File: config.mk
export PLATFORM = ihp-sg13g2
export DESIGN_NAME = rice_carry_tracker
export DESIGN_NICKNAME = d
export VERILOG_FILES = /design/src/rtl/rice_carry_tracker.sv
export SDC_FILE = /design/constraint.sdc
export NUM_CORES = 1
export LEC_CHECK = 0
export BUFFER_PORTS_ARGS = -buffer_cell sg13g2_buf_2
export CAP_MARGIN = 25
export CORE_AREA = 22 22 101 123
export CTS_BUF_LIST = sg13g2_buf_8
export CTS_CLUSTER_DIAMETER = 30
export DETAILED_ROUTE_END_ITERATION = 8
export DIE_AREA = 0 0 123 145
export PLACE_DENSITY = 0.67
export SYNTH_ARGS = -nofsm -noshare
export SYNTH_HDL_FRONTEND = slang
export SYNTH_SLANG_ARGS = --single-unit
File: constraint.sdc
create_clock -name clk -period 2.3 [get_ports clk]
set_input_delay 0.575 -clock clk [delete_from_list [all_inputs] [get_ports clk]]
set_output_delay 0.575 -clock clk [all_outputs]
set_load 0.02 [all_outputs]
File: src/rtl/rice_carry_tracker.sv
// Bit-window tracker for a Rice/Golomb decoder: consumes codeword lengths
// against a single buffered stream word and raises a carry when a code spans words.
module rice_carry_tracker #(
   parameter int unsigned WORD_W = 32,
   parameter int unsigned LEN_W  = $clog2(WORD_W) + 1,
   parameter int unsigned CNT_W  = 16
) (
   input  logic             clk,
   input  logic             reset,
   input  logic             word_valid,
   output logic             word_ready,
   input  logic             len_valid,
   input  logic [LEN_W-1:0] len,
   output logic             len_ready,
   input  logic             flush,
   output logic             cout,
   output logic [LEN_W-1:0] remlen,
   output logic [LEN_W-2:0] offset,
   output logic [CNT_W-1:0] words,
   output logic [1:0]       state,
   output logic             err
);

   typedef enum logic [1:0] {
      StIdle = 2'd0,
      StRun  = 2'd1,
      StWait = 2'd2
   } state_e;

   localparam logic [LEN_W-1:0] WordLen = LEN_W'(WORD_W);

   state_e           state_q, state_d;
   logic [LEN_W-1:0] remlen_q, remlen_d;
   logic [LEN_W-2:0] offset_q, offset_d;
   logic [CNT_W-1:0] words_q;
   logic             cout_q, cout_d;
   logic             err_q, err_d;
   logic             word_ready_c, len_ready_c;
   logic             len_legal, len_fits;

   assign len_legal = (len != '0) && (len <= WordLen);
   assign len_fits  = (len <= remlen_q);

   always_comb begin
      state_d      = state_q;
      remlen_d     = remlen_q;
      cout_d       = 1'b0;
      err_d        = err_q;
      word_ready_c = 1'b0;
      len_ready_c  = 1'b0;
      if (flush) begin
         state_d  = StIdle;
         remlen_d = '0;
      end else begin
         unique case (state_q)
            StIdle: begin
               word_ready_c = 1'b1;
               if (word_valid) begin
                  remlen_d = WordLen;
                  state_d  = StRun;
               end
            end
            StRun, StWait: begin
               if (!len_valid) begin
                  state_d = StRun;
               end else if (!len_legal) begin
                  // Illegal lengths are dropped so the stream cannot stall on them.
                  len_ready_c = 1'b1;
                  err_d       = 1'b1;
                  state_d     = StRun;
               end else if (len_fits) begin
                  len_ready_c = 1'b1;
                  remlen_d    = remlen_q - len;
                  state_d     = (remlen_d == '0) ? StIdle : StRun;
               end else if (word_valid) begin
                  // Spanning code: tail of this word plus head of the next one.
                  word_ready_c = 1'b1;
                  len_ready_c  = 1'b1;
                  remlen_d     = remlen_q + (WordLen - len);
                  cout_d       = 1'b1;
                  state_d      = StRun;
               end else begin
                  state_d = StWait;
               end
            end
            default: begin
               state_d  = StIdle;
               remlen_d = '0;
            end
         endcase
      end
      offset_d = (LEN_W-1)'(WordLen - remlen_d);
   end

   always_ff @(posedge clk or negedge reset) begin
      if (!reset) begin
         state_q  <= StIdle;
         remlen_q <= '0;
         offset_q <= '0;
         words_q  <= '0;
         cout_q   <= 1'b0;
         err_q    <= 1'b0;
      end else begin
         state_q  <= state_d;
         remlen_q <= remlen_d;
         offset_q <= offset_d;
         cout_q   <= cout_d;
         err_q    <= err_d;
         if (word_ready_c && word_valid) begin
            words_q <= words_q + CNT_W'(1);
         end
      end
   end

   assign word_ready = reset & word_ready_c;
   assign len_ready  = reset & len_ready_c;
   assign cout       = cout_q;
   assign remlen     = remlen_q;
   assign offset     = offset_q;
   assign words      = words_q;
   assign state      = state_q;
   assign err        = err_q;

endmodule

### After elaboration in Yosys (flattened, before gate mapping)

Index checks and enable logic that the tools add are counted.

* input port bits: 11
* bits in read-only memories: 0
* flip-flop bits (word level): 31
* output and inout port bits: 33
* bits in latches: 0
* logic and storage cells: 55
* memories: 0
* memory bits (writable): 0

* multipliers: 0
* multiplexer cells: 28
* div/mod/pow operators: 0
* reductions and logical operators: 7
* $lt $le $gt $ge: 2
* bitwise gates (word level): 4
* eq/ne operators: 3
* shift-type cells: 0
* add/sub/neg operators: 5

Operator list (count)
* 2-to-1 mux 6 bit: 6
* adder 16 x 1 -> 16 bit (second input constant): 1
* 2-to-1 mux 1 bit: 13
* 2-to-1 mux 2 bit: 6
* one-hot mux 6 bit (2 select lines): 1
* adder 6 bit: 1
* less-or-equal comparator 6 bit: 1
* less-or-equal comparator 6 bit (second input constant): 1
* logical NOT 6 bit: 1
* nonzero test 6 bit: 1
* subtractor 6 bit: 1
* subtractor 6 bit (first input constant): 1
* subtractor 1 x 5 -> 5 bit (first input constant): 1
* one-hot mux 2 bit (2 select lines): 1
* AND reduction 4 bit: 1
* inequality test 3 bit (second input constant): 1
* AND 1 bit: 2
* equality test 2 x 1 -> 1 bit (second input constant): 1
* equality test 2 bit (second input constant): 1
* logical AND 1 bit: 2
* logical NOT 2 bit: 1
* inverter 1 bit: 2
* one-hot mux 1 bit (2 select lines): 1
* OR reduction 2 bit: 1

### Logic depth before layout (Yosys ltp)

Gate-level depths: netlist of the first run.

* depth after elaboration: 9
* gate-level depth with buffers: 10
* mapped depth without buffers: 9

### Least setup slack after synthesis of the first run

Ideal clock, no wire load.

* path type: input to register
* from: in len[0]
* to: reg offset_q[4], in the netlist offset[4]
* path buffers: 1
* path slack: 0.297 ns
* library setup time: 0.127 ns
* required time: 2.173 ns
* stages: 9
* data arrival time: 1.876 ns
* path through: nor2b_2 > o21ai_1 > and4_2 > or4_1 > buf_8 > nand3_1 > a221oi_1 > nand4_1 > xnor2_1

* longest elaborated chain between the ends: 9
* elaborated cells between the ends (all ways): 14
* those cells by class: add/sub: 4; order compare: 2; mux: 6; reduce/logical: 2

Ends and longest elaborated chain
* from (decl): line 13 `input logic [LEN_W-1:0] len,`
* subtractor 6 bit: line 79 `remlen_d = remlen_q + (WordLen - len);`
* adder 6 bit: line 79
* 2-to-1 mux 6 bit: line 75 `end else if (word_valid) begin`
* 2-to-1 mux 6 bit: line 71 `end else if (len_fits) begin`
* 2-to-1 mux 6 bit (*): line 66 `end else if (!len_legal) begin`
* 2-to-1 mux 6 bit (*): line 64 `if (!len_valid) begin`
* one-hot mux 6 bit (2 select lines) (*): line 55 `unique case (state_q)`
* 2-to-1 mux 6 bit (*): line 51 `if (flush) begin`
* subtractor 1 x 5 -> 5 bit (*): line 92 `offset_d = (LEN_W-1)'(WordLen - remlen_d);`
* named net offset_d[4]: line 34 `logic [LEN_W-2:0] offset_q, offset_d;`
* to (signal assigned): line 106 `offset_q <= offset_d;`
* to (decl): line 34

The timed path passes the listed nets; every way through them passes the cells marked *.
A chain may end at the register's enable or synchronous reset.

### Worst setup path after layout of the first run

* from: in len[3]
* to: out word_ready

* longest elaborated chain between the ends: 7
* elaborated cells between the ends (all ways): 10
* those cells by class: order compare: 2; mux: 5; bitwise: 1; reduce/logical: 2

Ends and longest elaborated chain
* less-or-equal comparator 6 bit (tied with other cells): line 42 `assign len_fits = (len <= remlen_q);`
* 2-to-1 mux 1 bit or logical AND 1 bit (tied branches): line 71, 41
* 2-to-1 mux 1 bit (*): line 66
* 2-to-1 mux 1 bit (*): line 64
* one-hot mux 1 bit (2 select lines) (*): line 55
* 2-to-1 mux 1 bit (*): line 51
* AND 1 bit (*): line 115 `assign word_ready = reset & word_ready_c;`
* to (decl): line 11 `output logic word_ready,`

Mark *: on every way between the ends. The rest lies on a longest branch, timed or not.

==> results of run 1 <==
==> sequential cells by signal, indices dropped and copies added, names as in the netlist <==
name / count
cout: 1
err: 1
offset: 5
remlen: 5
state: 2
words: 16
==> metal layers <==
metal	global-route usage, %	up-vias	wire [microns]
Metal1	-	877	-
Metal2	14.6	730	3790
Metal3	7.31	25	2590
Metal4	0	0	127
Metal5	0	-	0
==> worst register-to-register path: stages, from the launching register on <==
cell and delay [ns]:
sg13g2_dfrbpq_1 0.24, sg13g2_xor2_1 0.13, sg13g2_nor3_1 0.18, sg13g2_and4_2 0.27, sg13g2_or4_1 0.19, sg13g2_nand2b_1 0.11, sg13g2_a221oi_1 0.25, sg13g2_nand4_1 0.18
sg13g2_xnor2_1 0.12
==> final cells by class <==
cell class                 instances  area (sq um)  area share [%]
sequential                        30          1470            36.3
clock inverter                     2          10.9           0.269
inverter                          16          88.9            2.19
timing repair buffer              62           532            13.1
multi-input combinational        156          1740            42.9
clock buffer                       9           212            5.24
==> final timing paths <==
check / start / to / slack, ns / depth (start not counted)
max: len[3] / word_ready / 0.07 / 9
min: words[15] / words[15] / 0.27 / 1
max reg2reg: remlen[4] / offset[4] / 0.50 / 8
min reg2reg: words[15] / words[15] / 0.27 / 1
max in group asynchronous: reset / remlen[2] / 0.97 / 4
min in group asynchronous: reset / words[0] / 0.64 / 1
==> stage by stage <==
| stage | std cells | power, mW |
|---|---|---|
| final | 275 | 1.44 |
| after global routing | 275 | 1.49 |
| after CTS | 275 | 1.45 |
| after detailed placement | 264 | 1.01 |
| after global placement | 264 | 1.01 |
| after floorplan | 206 | 0.929 |
==> what timing repair did <==
item,CTS,global route
gates resized for setup,0,1
setup buffers,0,0
endpoints found under the setup margin,0,1
==> power groups by stage <==
stage	clock network (mW)	registers, mW	logic (mW)
detailed placement	0	0.809	0.205
CTS	0.441	0.803	0.205
floorplan	0	0.834	0.0946
global placement	0	0.809	0.203
finish	0.432	0.802	0.202
global route	0.462	0.809	0.222
==> cells by family (layout without fill, tap and decap cells) <==
kind of cell / after synthesis / count (layout) / share of synthesized area, %
compound gates: 29 / 29 / 9.53
buf+inv: 20 / 89 / 4.50
xor+xnor: 27 / 27 / 11.7
flops: 30 / 30 / 43.9
mux: 1 / 1 / 0.542
simple gates: 99 / 99 / 29.8
==> cells in the mapped netlist <==
| cell | count | area (sq um) |
|---|---|---|
| sg13g2_nor4_2 | 4 | 87.1 |
| sg13g2_nor2b_1 | 6 | 54.4 |
| sg13g2_nor2b_2 | 2 | 25.4 |
| sg13g2_or2_1 | 4 | 36.3 |
| sg13g2_a21oi_1 | 7 | 63.5 |
| sg13g2_nor2_1 | 11 | 79.8 |
| sg13g2_nor3_1 | 5 | 45.4 |
| sg13g2_inv_2 | 1 | 7.26 |
| sg13g2_nand4_1 | 3 | 32.7 |
| sg13g2_or4_1 | 1 | 14.5 |
| sg13g2_or2_2 | 1 | 10.9 |
| sg13g2_nor3_2 | 1 | 16.3 |
| sg13g2_buf_1 | 2 | 14.5 |
| sg13g2_a22oi_1 | 1 | 10.8 |
| sg13g2_mux2_1 | 1 | 18.1 |
| sg13g2_and4_1 | 3 | 43.5 |
| sg13g2_xor2_1 | 5 | 72.6 |
| sg13g2_or3_1 | 2 | 25.4 |
| sg13g2_and3_2 | 1 | 12.7 |
| sg13g2_o21ai_1 | 10 | 90.7 |
| sg13g2_and3_1 | 2 | 25.4 |
| sg13g2_nand2b_1 | 9 | 81.6 |
| sg13g2_and4_2 | 1 | 16.3 |
| sg13g2_nand3b_1 | 2 | 25.4 |
| sg13g2_buf_8 | 2 | 47.2 |
| sg13g2_and2_1 | 10 | 90.7 |
| sg13g2_nand2_1 | 13 | 94.3 |
| sg13g2_a21o_1 | 3 | 38.1 |
| sg13g2_dfrbpq_1 | 30 | 1470 |
| sg13g2_inv_1 | 15 | 81.6 |
| sg13g2_a21oi_2 | 1 | 14.5 |
| sg13g2_xnor2_1 | 22 | 319 |
| sg13g2_or3_2 | 1 | 14.5 |
| sg13g2_a221oi_1 | 7 | 102 |
| sg13g2_nand3_1 | 10 | 90.7 |
| sg13g2_nor4_1 | 7 | 76.2 |
==> impl_metrics.tcl, run 1 <==
set metrics [dict create \
    outcome "completed" \
    grt_start_max_net_pins 9 \
    via_per_inst 5.93 \
    power.sequential.fraction_pct 55.9 \
    sw_frac_of_total_pct 19.9 \
    path_cells "buf_2, nor4_2, a21oi_2, nand3b_1, nor4_2, and2_1, o21ai_1, inv_1, buf_2" \
    ys_warn_count 1 \
    cts_hold_buffers 0 \
    fin_crit_sh_pct 97.1 \
    1st_pass_router_iterations 4 \
    floorplan.die_area_sq_mm 0.0178 \
    timing.final.crit_period_ns 2.23 \
    pin_count 44 \
    dieWidth_microns 123 \
    final_common_cell "sg13g2_buf_2" \
    synth_seq_area_share_pct 43.9 \
    num_antenna_cells 0 \
    number_of_synthesized_register_bits 30 \
    layout_cell_share_with_drive_strength_beyond_1_pct 24.7 \
    dr_total_vias 1632 \
    max-slew-margin-rel_pct 88.5 \
    critical-path-max-stage-delay_ns 0.20 \
    clockBufferDepth 2 \
    cts_htree_levels 3 \
    timing_worst_setup_path_type "input port to output pin" \
    cellLeakagePower_nw 249 \
    dp.final_hpwl_microns 5400 \
    floorplan.initialDensity_pct 43.3 \
    crit_path_end_kind "output pin" \
    power.share.combinational_pct 14.1 \
    fin_area_sq_mm 0.00405 \
    max_clock_freq_mhz 448 \
    syn-num-nets 217 \
    avgSynthCellArea_sq_um 16.3 \
    drc 0 \
    mappedNetlistArea_sq_mm 0.00335 \
    grt-ovfl-total 0 \
    place_ws_ns 0.0397 \
    drv_fanout 0 \
    cap_viol_max_count 0 \
    postSynthCellCount 206 \
    postRouteAntennaNets 0 \
    max_slew.worst_pin.slew_ns 0.289 \
    initial_antenna_violation_count 0 \
    fin_hold_ws_ns 0.274 \
    fillerInstances 467 \
    peakVddDrop_uv 2620 \
    clock_tree.root_cell "sg13g2_buf_8" \
    gpl.final_weighted_congestion 0.511 \
    syn2layout_area_growth_pct 21.0 \
    clock_power_share_pct 30.1 \
    final_cell_mix "sg13g2_buf_2, sg13g2_dfrbpq_1, sg13g2_xnor2_1, sg13g2_inv_1, sg13g2_buf_1" \
    power.net_switching_uw 286 \
    wire_length_of_the_first_global_routing_pass_microns 10400 \
    tap_cells 0 \
    critPathBufInv 3 \
    cp-start-kind "input port" \
    finalCoreUtilization_pct 52.4 \
    detailed_place.area_sq_mm 0.00382 \
    timing.hold.worst.class "register to register" \
    iter_0_drt_violations 111 \
    insertion_delay_ns 0.17 \
    clk_pin_slew_worst_paths_ns 0.02 \
    numCtsBuffers 9 \
    wl_per_cell_microns 23.7 \
    final_nets 286 \
    hold_viol_final 0 \
    io_buffers 43 \
    route.final.wire_length_microns 6510 \
    tns_ns 0 \
    post_synth_num_cell_types 36 \
    core_box_area_sq_mm 0.00774 \
    grt_pass1_vias 1668 \
    arrival_ns 1.66 \
    critical_path.max_fanout 6 \
    clkSinkCount 30 \
    crit_slowest_cell "sg13g2_nor4_2" \
    finalWorstSetupSlack_ns 0.0658 \
    power.density_mw_per_mm2 354 \
    p_int_mw 1.15 \
    timing.clock.skew_ns 0.00242 \
    setup_viol 0 \
    die-height_microns 145 \
    rows 26 \
    worstPathRequired_ns 1.73 \
    drv_slew 0 \
    overall_routing_resource_usage_pct 5.23 \
    cts_tree "built" \
    cp_top_family "simple AND/OR/NAND/NOR gates" \
]
No activity file was read; power rests on OpenSTA's default activity.
==> run 2, diff against run 1 <==
CORE_AREA = 22 22 121 149   (was 22 22 101 123)
DIE_AREA = 0 0 143 171   (was 0 0 123 145)
PLACE_DENSITY = 0.46   (was 0.67)
==> impl_metrics.tcl, run 2 (synthesis gave the netlist of run 1 again) <==
set metrics [dict create \
    pin_count 44 \
    ff_latch_area_sq_mm 0.00147 \
    floorplan.initialDensity_pct 27.2 \
    final_cell_count_no_fill 285 \
    max_clock_freq_mhz 461 \
    layout_cell_share_with_drive_strength_beyond_1_pct 24.2 \
    final_cell_mix "sg13g2_buf_2, sg13g2_dfrbpq_1, sg13g2_buf_1, sg13g2_xnor2_1, sg13g2_inv_1" \
    crit_path_end_kind "output pin" \
    postRouteAntennaNets 0 \
    worst-r2r-setup-slack_ns 0.46 \
    clkSinkCount 30 \
    io_buffers 43 \
    drv_fanout 0 \
    grt_start_max_net_pins 9 \
    cts_hold_buffers 0 \
    clock_power_share_pct 30.0 \
    cp-start-kind "input port" \
    origin_of_the_worst_min_delay_path "words[15]" \
    wire_length_of_the_first_global_routing_pass_microns 11200 \
    initial_antenna_violation_count 0 \
    gpl.final_weighted_congestion 0.483 \
    area_occupied_by_multi_input_gates_sq_mm 0.00174 \
    max_slew.worst_pin.slew_ns 0.287 \
    route.final.wire_length_microns 7370 \
    sw_frac_of_total_pct 20.2 \
    clk_pin_slew_worst_paths_ns 0.02 \
    power.share.combinational_pct 14.4 \
    grt-ovfl-total 0 \
    final_common_cell "sg13g2_buf_2" \
    hold_viol_final 0 \
    overall_routing_resource_usage_pct 4.28 \
    critical_path.max_fanout 6 \
    cap_viol_max_count 0 \
    core_box_area_sq_mm 0.0123 \
    arrival_ns 1.60 \
    setup_viol 0 \
    drc 0 \
    power.density_mw_per_mm2 350 \
    clockBufferDepth 2 \
    critical_path.reg2reg.endpoint "words[15]" \
    power.sequential.fraction_pct 55.6 \
    setup_repair_after_global_routing_missed_its_margin "false" \
    insertion_delay_ns 0.17 \
    timing.final.crit_period_ns 2.17 \
    die-height_microns 171 \
    min_to "words[15]" \
    final_nets 296 \
    worstReg2RegStart "state[1]" \
    worst-r2r-cell-count 9 \
    crit_start "len[3]" \
    via_per_inst 5.74 \
    numCtsBuffers 9 \
    fillerInstances 857 \
    dieWidth_microns 143 \
    outcome "completed" \
    tns_ns 0 \
    timing_worst_setup_path_type "input port to output pin" \
    drv_slew 0 \
    rows 33 \
    peakVddDrop_uv 2850 \
    cellLeakagePower_nw 525 \
    place_inst 274 \
    largest_register_ff_count 16 \
    fin_crit_sh_pct 94.4 \
    p_int_mw 1.15 \
    max-slew-margin-rel_pct 88.6 \
    grt_pass1_vias 1723 \
    cts_htree_levels 3 \
    tap_cells 0 \
    dp.final_hpwl_microns 6160 \
    timing.clock.skew_ns 0.00320 \
    floorplan.die_area_sq_mm 0.0245 \
    power.net_switching_uw 292 \
    worstPathRequired_ns 1.73 \
    iter_0_drt_violations 56 \
    cts_tree "built" \
    clock_tree.root_cell "sg13g2_buf_8" \
    worst_hold_path.num_cells 1 \
    timing.hold.worst.class "register to register" \
    syn2layout_area_growth_pct 23.2 \
    dr_total_vias 1637 \
    num_antenna_cells 0 \
    wl_per_cell_microns 25.9 \
    1st_pass_router_iterations 4 \
]
## run 2: worst max path at each step
stage	to	slack, ns	cells past startpoint
6_report	word_ready	0.13	9
3_5_place_dp	word_ready	0.03	9
4_1_cts	word_ready	0.03	9
3_3_place_gp	words[15]	0.04	10
2_1_floorplan	offset[4]	0.30	9
5_1_grt	word_ready	0.03	9
## run 2: final cells by class
class | count | share of cell area (%)
Sequential cell | 30 | 35.6
Multi-Input combinational cell | 156 | 42.2
Clock inverter | 2 | 0.264
Timing Repair Buffer | 72 | 14.7
Inverter | 16 | 2.15
Clock buffer | 9 | 5.14
## run 2: stage by stage
step	setup WS [ns]	util (%)	total power [mW]	hold slack (ns)	cell area [sq um]
3_5_place_dp	0.0284	31.6	1.02	0.279	3890
4_1_cts	0.0270	33.4	1.46	0.288	4120
6_report	0.129	33.5	1.44	0.281	4130
2_1_floorplan	0.297	-	0.929	0.318	3350
3_3_place_gp	0.0421	31.6	1.02	0.273	3890
5_1_grt	0.0292	33.5	1.50	0.300	4130
## run 2: layer usage
layer | wire, microns | share of wire (%) | GRT usage, %
Metal4 | 17 | 0.23 | 0
Metal5 | 0 | 0 | 0
Metal3 | 3200 | 43 | 6.44
Metal2 | 4160 | 56 | 11.3
## run 2: critical path, stage by stage
cell	delay, ns
sg13g2_buf_2	0.09
sg13g2_nor4_2	0.20
sg13g2_a21oi_2	0.11
sg13g2_nand3b_1	0.14
sg13g2_nor4_2	0.15
sg13g2_and2_1	0.13
sg13g2_o21ai_1	0.06
sg13g2_inv_1	0.04
sg13g2_buf_2	0.09
## run 2: power by group through the flow
stage	clock network, mW	logic (mW)	registers (mW)
after global placement	0	0.213	0.811
final	0.433	0.208	0.804
after floorplan	0	0.0946	0.834
after CTS	0.441	0.213	0.806
after global routing	0.458	0.229	0.812
after detailed placement	0	0.213	0.811
## run 2: what timing repair did
action	CTS	global route
gates resized for setup	0	1
endpoints found under the setup margin	0	1
endpoints found under the hold margin	0	0
setup buffers	0	0
